--- src/rtl/snn_seq_pkg.sv ---
// Shared types and widths for the SNN run sequencer.
package snn_seq_pkg;

  localparam int FRAME_W = 8;
  localparam int STEP_W  = 5;
  localparam int CNT_W   = 5;

  typedef enum logic [2:0] {
    S_IDLE,
    S_FETCH,
    S_RUN,
    S_WAIT_RDY,
    S_CAPTURE,
    S_DONE
  } state_t;

  // 00 = no spikes, 01 = neuron 0 wins, 10 = neuron 1 wins, 11 = tie
  function automatic logic [1:0] winner_code(input logic [CNT_W-1:0] c0,
                                             input logic [CNT_W-1:0] c1);
    if (c0 == '0 && c1 == '0) return 2'b00;
    else if (c0 > c1)         return 2'b01;
    else if (c1 > c0)         return 2'b10;
    else                      return 2'b11;
  endfunction

endpackage

--- src/rtl/snn_seq_spike_counter.sv ---
// Saturating spike counters for output neurons 0/1 plus winner decision.
module snn_seq_spike_counter
  import snn_seq_pkg::*;
(
  input  logic             clk,
  input  logic             reset,
  input  logic             i_clear,
  input  logic             i_capture,
  input  logic [1:0]       i_spikes,
  input  logic             i_latch,
  output logic [CNT_W-1:0] o_count0,
  output logic [CNT_W-1:0] o_count1,
  output logic [1:0]       o_winner
);

  localparam logic [CNT_W-1:0] CNT_MAX = '1;

  logic [CNT_W-1:0] r_count [2];
  logic [1:0]       r_winner;

  generate
    for (genvar gi = 0; gi < 2; gi++) begin : g_cnt
      always_ff @(posedge clk) begin
        if (reset || i_clear)
          r_count[gi] <= '0;
        else if (i_capture && i_spikes[gi] && r_count[gi] != CNT_MAX)
          r_count[gi] <= r_count[gi] + CNT_W'(1);
      end
    end
  endgenerate

  always_ff @(posedge clk) begin
    if (reset)
      r_winner <= 2'b00;
    else if (i_latch)
      r_winner <= winner_code(r_count[0], r_count[1]);
  end

  assign o_count0 = r_count[0];
  assign o_count1 = r_count[1];
  assign o_winner = r_winner;

endmodule

--- src/rtl/snn_sequencer.sv ---
// Steps a spiking network through num_steps frames: fetch, settle, wait, capture.
// Optional spike counters/winner outputs enabled by SNN_SEQ_SPIKE_COUNT_EN.
module snn_sequencer
  import snn_seq_pkg::*;
#(
  parameter int SETTLE_CYCLES  = 4,
  parameter int TIMEOUT_CYCLES = 63
) (
  input  logic               clk,
  input  logic               reset,
  input  logic               start,
  input  logic               abort,
  input  logic [STEP_W-1:0]  num_steps,
  input  logic               in_valid,
  input  logic [FRAME_W-1:0] in_spikes,
  output logic               in_ready,
  output logic               net_enable,
  output logic               net_delay_clk,
  output logic [FRAME_W-1:0] net_input_spikes,
  input  logic [FRAME_W-1:0] net_output_spikes,
  input  logic               net_data_ready,
  output logic               out_valid,
  output logic [FRAME_W-1:0] out_spikes,
  output logic               busy,
  output logic               done,
  output logic               timeout_err
`ifdef SNN_SEQ_SPIKE_COUNT_EN
  ,
  output logic [CNT_W-1:0]   count0,
  output logic [CNT_W-1:0]   count1,
  output logic [1:0]         winner
`endif
);

  localparam logic [7:0] SETTLE_LAST  = 8'(SETTLE_CYCLES - 1);
  localparam logic [7:0] TIMEOUT_LAST = 8'(TIMEOUT_CYCLES - 1);

  state_t             r_state, w_state_next;
  logic [7:0]         r_tmr;
  logic [STEP_W-1:0]  r_num, r_step;
  logic [FRAME_W-1:0] r_net_in, r_out_spikes;
  logic               r_in_ready, r_net_en, r_delay_clk, r_out_valid;
  logic               r_busy, r_done, r_timeout_err;
  logic               w_accept, w_fetch_xfer, w_timeout, w_capture, w_done_fire;

  always_ff @(posedge clk) begin
    if (reset) r_state <= S_IDLE;
    else       r_state <= w_state_next;
  end

  always_comb begin
    w_state_next = r_state;
    w_accept     = 1'b0;
    w_fetch_xfer = 1'b0;
    w_timeout    = 1'b0;
    w_capture    = 1'b0;
    w_done_fire  = 1'b0;
    case (r_state)
      S_IDLE: if (start && num_steps != '0) begin
        w_state_next = S_FETCH;
        w_accept     = 1'b1;
      end
      S_FETCH: if (in_valid && r_in_ready) begin
        w_state_next = S_RUN;
        w_fetch_xfer = 1'b1;
      end
      S_RUN: if (r_tmr == SETTLE_LAST) w_state_next = S_WAIT_RDY;
      S_WAIT_RDY: begin
        if (net_data_ready) begin
          w_state_next = S_CAPTURE;
        end else if (r_tmr == TIMEOUT_LAST) begin
          w_state_next = S_CAPTURE;
          w_timeout    = 1'b1;
        end
      end
      S_CAPTURE: begin
        w_capture    = 1'b1;
        w_state_next = (r_step + STEP_W'(1) == r_num) ? S_DONE : S_FETCH;
      end
      S_DONE: begin
        w_done_fire  = 1'b1;
        w_state_next = S_IDLE;
      end
      default: w_state_next = S_IDLE;
    endcase
    // Abort wins over every action, including a pending capture.
    if (abort && r_state != S_IDLE) begin
      w_state_next = S_IDLE;
      w_fetch_xfer = 1'b0;
      w_timeout    = 1'b0;
      w_capture    = 1'b0;
      w_done_fire  = 1'b0;
    end
  end

  always_ff @(posedge clk) begin
    if (reset) begin
      r_tmr         <= '0;
      r_num         <= '0;
      r_step        <= '0;
      r_net_in      <= '0;
      r_out_spikes  <= '0;
      r_in_ready    <= 1'b0;
      r_net_en      <= 1'b0;
      r_delay_clk   <= 1'b0;
      r_out_valid   <= 1'b0;
      r_busy        <= 1'b0;
      r_done        <= 1'b0;
      r_timeout_err <= 1'b0;
    end else begin
      r_tmr <= (w_state_next != r_state) ? 8'd0 : r_tmr + 8'd1;
      if (w_accept) begin
        r_num         <= num_steps;
        r_step        <= '0;
        r_timeout_err <= 1'b0;
      end
      if (w_timeout)    r_timeout_err <= 1'b1;
      if (w_fetch_xfer) r_net_in <= in_spikes;
      if (w_done_fire)  r_net_in <= '0;
      if (w_capture) begin
        r_out_spikes <= net_output_spikes;
        r_step       <= r_step + STEP_W'(1);
      end
      r_out_valid <= w_capture;
      r_delay_clk <= w_capture;
      r_done      <= w_done_fire;
      r_in_ready  <= (w_state_next == S_FETCH);
      r_net_en    <= (w_state_next == S_RUN) || (w_state_next == S_WAIT_RDY);
      r_busy      <= (w_state_next != S_IDLE);
    end
  end

  assign in_ready         = r_in_ready;
  assign net_enable       = r_net_en;
  assign net_delay_clk    = r_delay_clk;
  assign net_input_spikes = r_net_in;
  assign out_valid        = r_out_valid;
  assign out_spikes       = r_out_spikes;
  assign busy             = r_busy;
  assign done             = r_done;
  assign timeout_err      = r_timeout_err;

`ifdef SNN_SEQ_SPIKE_COUNT_EN
  snn_seq_spike_counter u_spike_counter (
    .clk       (clk),
    .reset     (reset),
    .i_clear   (w_accept),
    .i_capture (w_capture),
    .i_spikes  (net_output_spikes[1:0]),
    .i_latch   (w_done_fire),
    .o_count0  (count0),
    .o_count1  (count1),
    .o_winner  (winner)
  );
`endif

endmodule

--- config.mk ---
export PLATFORM = ihp-sg13g2
export DESIGN_NAME = snn_sequencer
export DESIGN_NICKNAME = d
export VERILOG_FILES = /design/src/rtl/snn_seq_pkg.sv /design/src/rtl/snn_seq_spike_counter.sv /design/src/rtl/snn_sequencer.sv
export SDC_FILE = /design/constraint.sdc
export NUM_CORES = 1
export LEC_CHECK = 0
export ABC_AREA = 1
export BUFFER_PORTS_ARGS = -buffer_cell sg13g2_buf_4
export CORE_ASPECT_RATIO = 0.6
export CORE_MARGIN = 25
export CORE_UTILIZATION = 58
export CTS_CLUSTER_SIZE = 5
export DETAILED_ROUTE_END_ITERATION = 8
export PLACE_DENSITY = 0.83
export SYNTH_ARGS = -nofsm -noshare
export SYNTH_HDL_FRONTEND = slang
export SYNTH_SLANG_ARGS = --single-unit
--- constraint.sdc ---
create_clock -name clk -period 3.53 [get_ports clk]
set_input_delay 0 -clock clk [delete_from_list [all_inputs] [get_ports clk]]
set_output_delay 0 -clock clk [all_outputs]
set_load 0.02 [all_outputs]
==> flow_summary.json, run 1 <==
{
  "grt_pass1_wl_um": 14000,
  "first_global_vias": 2098,
  "syn_area_per_cell_um2": 14.9,
  "place_congestion": 0.512,
  "ir_drop_v": 0.00200,
  "nFillCells": 223,
  "crit_start": "net_enable",
  "placed_area_um2": 4830,
  "p_per_area_nw_per_um2": 185,
  "placed_cells": 349,
  "worstSetupEndpoint": "out_spikes[1]",
  "ioPinCount": 50,
  "drtAntennaViolNets": 0,
  "clock.fmax_ghz": 0.640,
  "crit_fanout": 8,
  "die-area_um2": 17500,
  "cts_root_buf": "buf_4",
  "synth_cells": 258,
  "synth_area_um2": 3830,
  "power_mw": 0.991,
  "fin_crit_sh": 0.443,
  "routedWlPerCell_um": 22.9,
  "clk_latency_ns": 0.23,
  "fin_util": 0.853,
  "cts_made_buffers": 9,
  "clk_path_buf_depth": 2,
  "die_w_um": 155,
  "dr.pass1.iters": 4,
  "final-hold-violation-count": 0,
  "ff2ff_path_depth": 8,
  "drv_slew": 0,
  "h-tree-depth": 3,
  "groute.usage.overall": 0.0733,
  "dpl.hpwl_um": 6140,
  "status": "finished clean",
  "port_buffers": 49,
  "ys_seq_area_frac": 0.537,
  "cts.sinks": 42,
  "diodes": 0,
  "required_ns": 3.63,
  "cts.reportedPaths.clkPinSlew_ns": 0.04,
  "core_area_um2": 6300,
  "drive_gt1_frac": 0.181,
  "wl_um": 8850,
  "setup_viol": 0,
  "antenna_found_initial": 0,
  "final_cells": 387,
  "drc": 0,
  "cts_tree": "built",
  "critPathKind": "reg2reg",
  "area_delta_synth_final_pct": 40.2,
  "grt_max_degree": 9,
  "rrSetupSlack_ns": 1.97,
  "taps": 0,
  "min_period_ns": 1.56,
  "placementRows": 16,
  "r2r-end": "out_spikes[1]",
  "fin_skew_ns": 0.00964,
  "grt_overflow_total": 0,
  "initial_core_util": 0.608,
  "drv_fanout": 0,
  "crit_arrival_ns": 1.66,
  "rsz0062_at_grt": "no",
  "finalSetupTns_ns": 0,
  "hp-class": "in2reg",
  "reg2reg_from": "net_enable",
  "fp.dieH_um": 113,
  "synth.distinct_cells": 23,
  "nNetsFinal": 410,
  "leakage_nw": 103,
  "vias": 2058,
  "vias_per_cell": 5.32,
  "worst_pin_slew_ns": 0.354,
  "slew_headroom": 0.859,
  "ys.warnings.count": 1,
  "stdcell_area_um2": 5370,
  "cap_violations": 0,
  "first_iter_violations": 166,
  "end_kind": "register",
  "startpoint_type": "register",
  "synth_seq_cells": 42
}
## synth_stat cells
cell,number,area share
dfrbpq_1,42,0.54
nand2_1,41,0.078
inv_1,40,0.057
a21oi_1,33,0.078
o21ai_1,22,0.052
nor2_1,18,0.034
nand3_1,12,0.028
nor2b_1,10,0.024
buf_1,6,0.011
nand2_2,6,0.017
nor3_1,5,0.012
xnor2_1,5,0.019
nand2b_1,4,0.0095
nor2_2,4,0.011
xor2_1,2,0.0076
and2_1,1,0.0024
buf_8,1,0.0062
inv_2,1,0.0019
nand3b_1,1,0.0033
nand4_1,1,0.0028
nor2b_2,1,0.0033
nor4_1,1,0.0028
tiehi,1,0.0019
## power by group
group,switching (mW),internal [mW],total [mW]
sequential,0.00805,0.665,0.673
clock,0.113,0.0988,0.212
combinational,0.0529,0.0532,0.106
total,0.174,0.817,0.991
## state kept, by name, summed over array words and instances, names as in the netlist
name              flops
done                  1
r_state               2
in_ready              1
r_tmr                 8
busy                  1
timeout_err           1
out_valid             1
r_num                 5
out_spikes            8
net_input_spikes      8
net_enable            1
r_step                5
## layout by cell type, fill, tap and decap left out
master         instances
a21oi_1               33
and2_1                 1
buf_1                  8
buf_4                 58
dfrbpq_1              42
dlygate4sd3_1         23
inv_1                 46
inv_2                  1
nand2_1               41
nand2_2                6
nand2b_1               4
nand3_1               12
nand3b_1               1
nand4_1                1
nor2_1                18
nor2_2                 4
nor2b_1               10
nor2b_2                1
nor3_1                 5
nor4_1                 1
o21ai_1               22
tiehi                 42
xnor2_1                5
xor2_1                 2
## metrics by stage
step | setup slack, ns | hold slack, ns
after global placement | 2.13 | 0.164
after global routing | 1.82 | 0.0354
after floorplan | 2.36 | 0.0587
final | 1.97 | 0.0527
after detailed placement | 2.03 | 0.166
after CTS | 2.01 | 0.0344
## area by class of cell
type	count	area, um2	share of cell area
multi-input combinational	167	1480	0.275
inverter	41	225	0.0419
tie	42	305	0.0568
clock buffer	9	131	0.0243
timing repair buffer	80	1140	0.213
sequential	42	2060	0.383
clock inverter	6	32.7	0.00608
## per-layer routing
layer / share of wire / wire length, um / GRT usage / vias to the layer above
Metal1: - / - / - / 1062
Metal2: 0.51 / 4480 / 0.187 / 929
Metal3: 0.45 / 3980 / 0.116 / 67
Metal4: 0.043 / 380 / 0 / 0
Metal5: 0 / 0 / 0 / -
## critical path, cell delays in order, from the launching register on
cell	delay, ns
dfrbpq_1	0.24
nor2_2	0.10
nand2_1	0.11
nor2_1	0.22
buf_1	0.20
buf_1	0.16
buf_1	0.20
o21ai_1	0.11
a21oi_1	0.09
## repair_timing
action                                 4_1_cts  5_1_grt
resized for setup                            0        0
hold buffers                                23        0
setup buffers                                0        0
endpoints found under the hold margin       26        0
## how the worst min path moves through the flow
stage | start | to | slack (ns) | depth (start not counted)
4_1_cts | net_data_ready | timeout_err | 0.03 | 4
3_3_place_gp | reset | net_enable | 0.16 | 2
3_5_place_dp | in_spikes[2] | net_input_spikes[2] | 0.17 | 3
6_report | net_data_ready | timeout_err | 0.05 | 4
5_1_grt | net_data_ready | in_ready | 0.04 | 4
2_1_floorplan | abort | out_valid | 0.06 | 1
## cell families (layout without fill, tap and decap cells)
| logic type | Yosys count | after routing | share of synthesized area |
|---|---|---|---|
| AO/OA/AOI/OAI | 55 | 55 | 0.130 |
| XOR/XNOR | 7 | 7 | 0.0265 |
| buffers and inverters | 48 | 136 | 0.0762 |
| flip-flops | 42 | 42 | 0.537 |
| other | 1 | 42 | 0.00189 |
| AND/OR/NAND/NOR | 105 | 105 | 0.228 |
Note: power is estimated with default switching activity, not from simulation.
==> run 2: changes to the inputs <==
CORE_UTILIZATION = 49   (was 58)
PLACE_DENSITY = 0.74   (was 0.83)
clock period = 1.4 ns   (was 3.53 ns; I/O delays follow)
==> run 2 against run 1 <==
  * Routed wire length decreased by 8.0%
  * Highest routed layer unchanged
  * Critical path type unchanged
  * Critical path depth increased by 3
  * Hold slack got worse by 0.018 ns
==> flow_summary.json, run 2 (synthesized netlist as in run 1, its figures left out) <==
{
  "status": "finished clean",
  "placementRows": 17,
  "placed_area_um2": 4890,
  "groute.usage.overall": 0.0612,
  "dr.pass1.iters": 4,
  "taps": 0,
  "grt_pass1_wl_um": 13100,
  "crit_fanout": 8,
  "fin_skew_ns": 0.00781,
  "drc": 0,
  "end_kind": "register",
  "slew_headroom": 0.856,
  "ir_drop_v": 0.0124,
  "drv_slew": 0,
  "metal3_length_um": 4090,
  "initial_core_util": 0.526,
  "stdcell_area_um2": 5500,
  "min_period_ns": 1.32,
  "fin_crit_sh": 0.943,
  "finalSetupTns_ns": 0,
  "cts.sinks": 42,
  "clock.fmax_ghz": 0.758,
  "hp-class": "in2reg",
  "cap_violations": 0,
  "metal4_length_um": 142,
  "mostFrequentLayoutCells": "59 x buf_4, 46 x inv_1, 42 x tiehi",
  "top_layer_used": "Metal4",
  "crit_arrival_ns": 1.43,
  "fp.dieH_um": 119,
  "final-hold-violation-count": 0,
  "die-area_um2": 19500,
  "final_cells": 401,
  "vias_per_cell": 5.08,
  "dpl.hpwl_um": 6300,
  "core_area_um2": 7280,
  "cts_root_buf": "buf_4",
  "placed_cells": 357,
  "required_ns": 1.51,
  "cts_made_buffers": 9,
  "cts_tree": "built",
  "area_delta_synth_final_pct": 43.5,
  "h-tree-depth": 3,
  "leakage_nw": 148,
  "wl_metal2_um": 3910,
  "p_per_area_nw_per_um2": 454,
  "nNetsFinal": 424,
  "diodes": 0,
  "drive_gt1_frac": 0.192,
  "first_iter_violations": 147,
  "grt_overflow_total": 0,
  "layout_commonest_cell": "buf_4",
  "die_w_um": 164,
  "ioPinCount": 50,
  "place_congestion": 0.533,
  "port_buffers": 49,
  "vias": 2037,
  "routedWlPerCell_um": 20.3,
  "antenna_found_initial": 0,
  "drv_fanout": 0,
  "startpoint_type": "register",
  "critPathKind": "reg2reg",
  "drtAntennaViolNets": 0,
  "wl_um": 8140,
  "clk_latency_ns": 0.23,
  "cts.reportedPaths.clkPinSlew_ns": 0.05,
  "whs_ns": 0.0351,
  "worst_pin_slew_ns": 0.361,
  "setup_viol": 0,
  "first_global_vias": 2103,
  "grt_max_degree": 9,
  "clk_path_buf_depth": 2
}
## run 2: power breakdown
part,switching (mW),internal [mW]
Sequential,0.0226,1.68
Combinational,0.128,0.140
Clock,0.278,0.249
## run 2: path summary, 6_finish.rpt
path / from / endpoint / slack [ns] / depth (start not counted)
max: r_state[2] / r_tmr[5] / 0.08 / 11
min: net_data_ready / timeout_err / 0.04 / 4
max reg2reg: r_state[2] / r_tmr[5] / 0.08 / 11
min reg2reg: timeout_err / timeout_err / 0.31 / 2
## run 2: critical path: stages (launching register included)
cell	delay, ns
dfrbpq_2	0.22
inv_2	0.06
nand3_1	0.11
nor2_1	0.13
nand2_1	0.10
nand2_1	0.06
nand2_2	0.08
a21oi_1	0.08
nand2_1	0.08
nor2b_2	0.07
nand2_2	0.13
nor2b_1	0.08
## run 2: routing by layer
metal / track usage / vias up
Metal1: - / 1094
Metal4: 0.00140 / 0
Metal5: 0 / -
Metal2: 0.136 / 914
Metal3: 0.110 / 29
## run 2: timing repair
action / CTS / global route
pin swaps: 0 / 4
setup endpoints to repair: 4 / 17
setup buffers: 0 / 6
gates resized for setup: 1 / 7
hold buffers: 23 / 0
hold endpoints to repair: 25 / 0
cloned: 0 / 0
## run 2: cell type report
type / instances / area, um2
flip-flops and latches: 42 / 2060
fillers: 330 / 1780
multi-input cells: 167 / 1490
repair buffers: 94 / 1250
tie cells: 42 / 305
inverters: 41 / 225
clock buffers: 9 / 131
clock inverters: 6 / 32.7
## run 2: through the flow
stage                     utilization  setup WS (ns)  total power [mW]
after floorplan                     -          0.228              1.84
after global placement          0.672         0.0885              1.93
after detailed placement        0.672        0.00915              1.94
after CTS                       0.746         0.0307              2.50
after global routing            0.755       -0.00597              2.60
final                           0.755         0.0801              2.50
==> run 3: changes to the inputs <==
SETUP_SLACK_MARGIN = 0.5   (was unset)
==> run 3 against run 2 <==
  * Hold slack lost 0.0080 ns
  * Core utilization rose by 11 points
  * Register-to-register slack improved by 0.02 ns
  * Sequential power about the same
  * Final area increased by 14%
  * Power grew 4.1%
  * Count of clock-buffer cells in the layout rose by 1
  * Via count grew 14%
  * Critical path depth up 1
  * Routed wire length grew 26%
  * Clock skew hardly changed
  * Largest cell class unchanged
  * Largest power group unchanged
==> flow_summary.json, run 3 (synthesized netlist as in run 1, its figures left out) <==
{
  "status": "finished clean",
  "drive_gt1_frac": 0.305,
  "max_stage_delay_ns": 0.22,
  "multi_input_area_um2": 1630,
  "taps": 0,
  "drc": 0,
  "min_period_ns": 1.30,
  "first_iter_violations": 165,
  "ir_drop_v": 0.00613,
  "stdcell_area_um2": 6290,
  "port_buffers": 49,
  "setup_viol": 0,
  "cap_violations": 0,
  "nFillCells": 226,
  "cts.sinks": 42,
  "crit_fanout": 8,
  "final-hold-violation-count": 0,
  "drtAntennaViolNets": 0,
  "fin_skew_ns": 0.00831,
  "placed_area_um2": 4930,
  "routedWlPerCell_um": 22.8,
  "first_global_vias": 2266,
  "antenna_found_initial": 0,
  "required_ns": 1.50,
  "clk_latency_ns": 0.23,
  "cts_tree": "built",
  "final_cells": 452,
  "cts_made_buffers": 9,
  "cts.reportedPaths.clkPinSlew_ns": 0.05,
  "placementRows": 17,
  "grt_pass1_wl_um": 14700,
  "slew_headroom": 0.851,
  "nNetsFinal": 474,
  "grt_overflow_total": 0,
  "drv_fanout": 0,
  "die-area_um2": 19500,
  "vias_per_cell": 5.16,
  "dpl.hpwl_um": 6110,
  "crit_family": "simple AND/OR/NAND/NOR gates",
  "mostFrequentLayoutCells": "58 x buf_4, 51 x buf_1, 43 x inv_1",
  "worst_pin_slew_ns": 0.373,
  "place_congestion": 0.505,
  "h-tree-depth": 3,
  "rsz0062_at_grt": "yes",
  "dr.pass1.iters": 4,
  "groute.usage.overall": 0.0674,
  "drv_slew": 0,
  "fp.dieH_um": 119,
  "clk_path_buf_depth": 2,
  "seqCellArea_um2": 2070,
  "critPathKind": "reg2reg",
  "diodes": 0,
  "core_area_um2": 7280,
  "hp-class": "in2reg",
  "whs_ns": 0.0271,
  "path_buf_inv": 0,
  "p_per_area_nw_per_um2": 413,
  "cpMostUsedCell": "nand2_2",
  "fin_crit_sh": 0.932,
  "startpoint_type": "register",
  "wl_um": 10300,
  "clock.fmax_ghz": 0.767,
  "area_delta_synth_final_pct": 64.0,
  "vias": 2331,
  "grt_max_degree": 9,
  "layout_commonest_cell": "buf_4",
  "die_w_um": 164,
  "placed_cells": 354,
  "leakage_nw": 127,
  "cpMaxStageDelayCell": "dfrbpq_2",
  "crit_chain": "nand2_2 -> nor2_2 -> nand2_2 -> nand2_2 -> nand2_2 -> xnor2_1 -> nand2_2 -> nand2_2 -> nand2_2 -> nand2_2 -> nand2_2 -> nor2b_1",
  "cts_root_buf": "buf_4",
  "initial_core_util": 0.526,
  "end_kind": "register",
  "crit_arrival_ns": 1.40,
  "ioPinCount": 50
}
## run 3: through the flow
step           worst slack, ns   util  total power, mW   TNS, ns
2_1_floorplan            0.284      -             1.84         0
3_3_place_gp             0.163  0.677             1.94         0
3_5_place_dp             0.126  0.677             1.94         0
4_1_cts                  0.204  0.817             2.55         0
5_1_grt               -0.00651  0.863             2.68  -0.00874
6_report                0.0957  0.863             2.60         0
## run 3: metal layers
metal | share of wire | up-vias | track usage | routed length [um]
Metal1 | - | 1191 | - | -
Metal2 | 0.50 | 1020 | 0.162 | 5100
Metal3 | 0.43 | 116 | 0.111 | 4450
Metal4 | 0.070 | 4 | 0.00140 | 716
Metal5 | 0.0023 | - | 0 | 24
## run 3: worst reg2reg max path, delay by kind of cell, from the launching register on
kind,cells,stage delay [ns]
and+or+nand+nor,11,0.84
xor gates and xnor gates,1,0.14
DFF,1,0.22
## run 3: worst paths after layout
kind,from,to,slack (ns),cells past startpoint
max,r_step[0],r_tmr[6],0.1,12
min,abort,done,0.03,3
max reg2reg,r_step[0],r_tmr[6],0.1,12
min reg2reg,timeout_err,timeout_err,0.31,2
## run 3: final cells by class
cell class	instances	area share
timing repair buffer	144	0.296
tie	42	0.0485
multi-input combinational	167	0.260
clock inverter	6	0.00520
sequential	42	0.329
clock buffer	10	0.0219
inverter	41	0.0390
## run 3: repair_timing
item / 4_1_cts / 5_1_grt
endpoints found under the setup margin: 39 / 40
pin swaps: 16 / 19
gates resized for setup: 32 / 36
setup buffers: 39 / 20
hold buffers: 23 / 0
hold endpoints to repair: 26 / 0
## run 3: where the power goes
| part | switching (mW) | total [mW] | internal, mW |
|---|---|---|---|
| sequential | 0.0217 | 1.70 | 1.68 |
| clock | 0.285 | 0.542 | 0.257 |
| combinational | 0.167 | 0.355 | 0.187 |
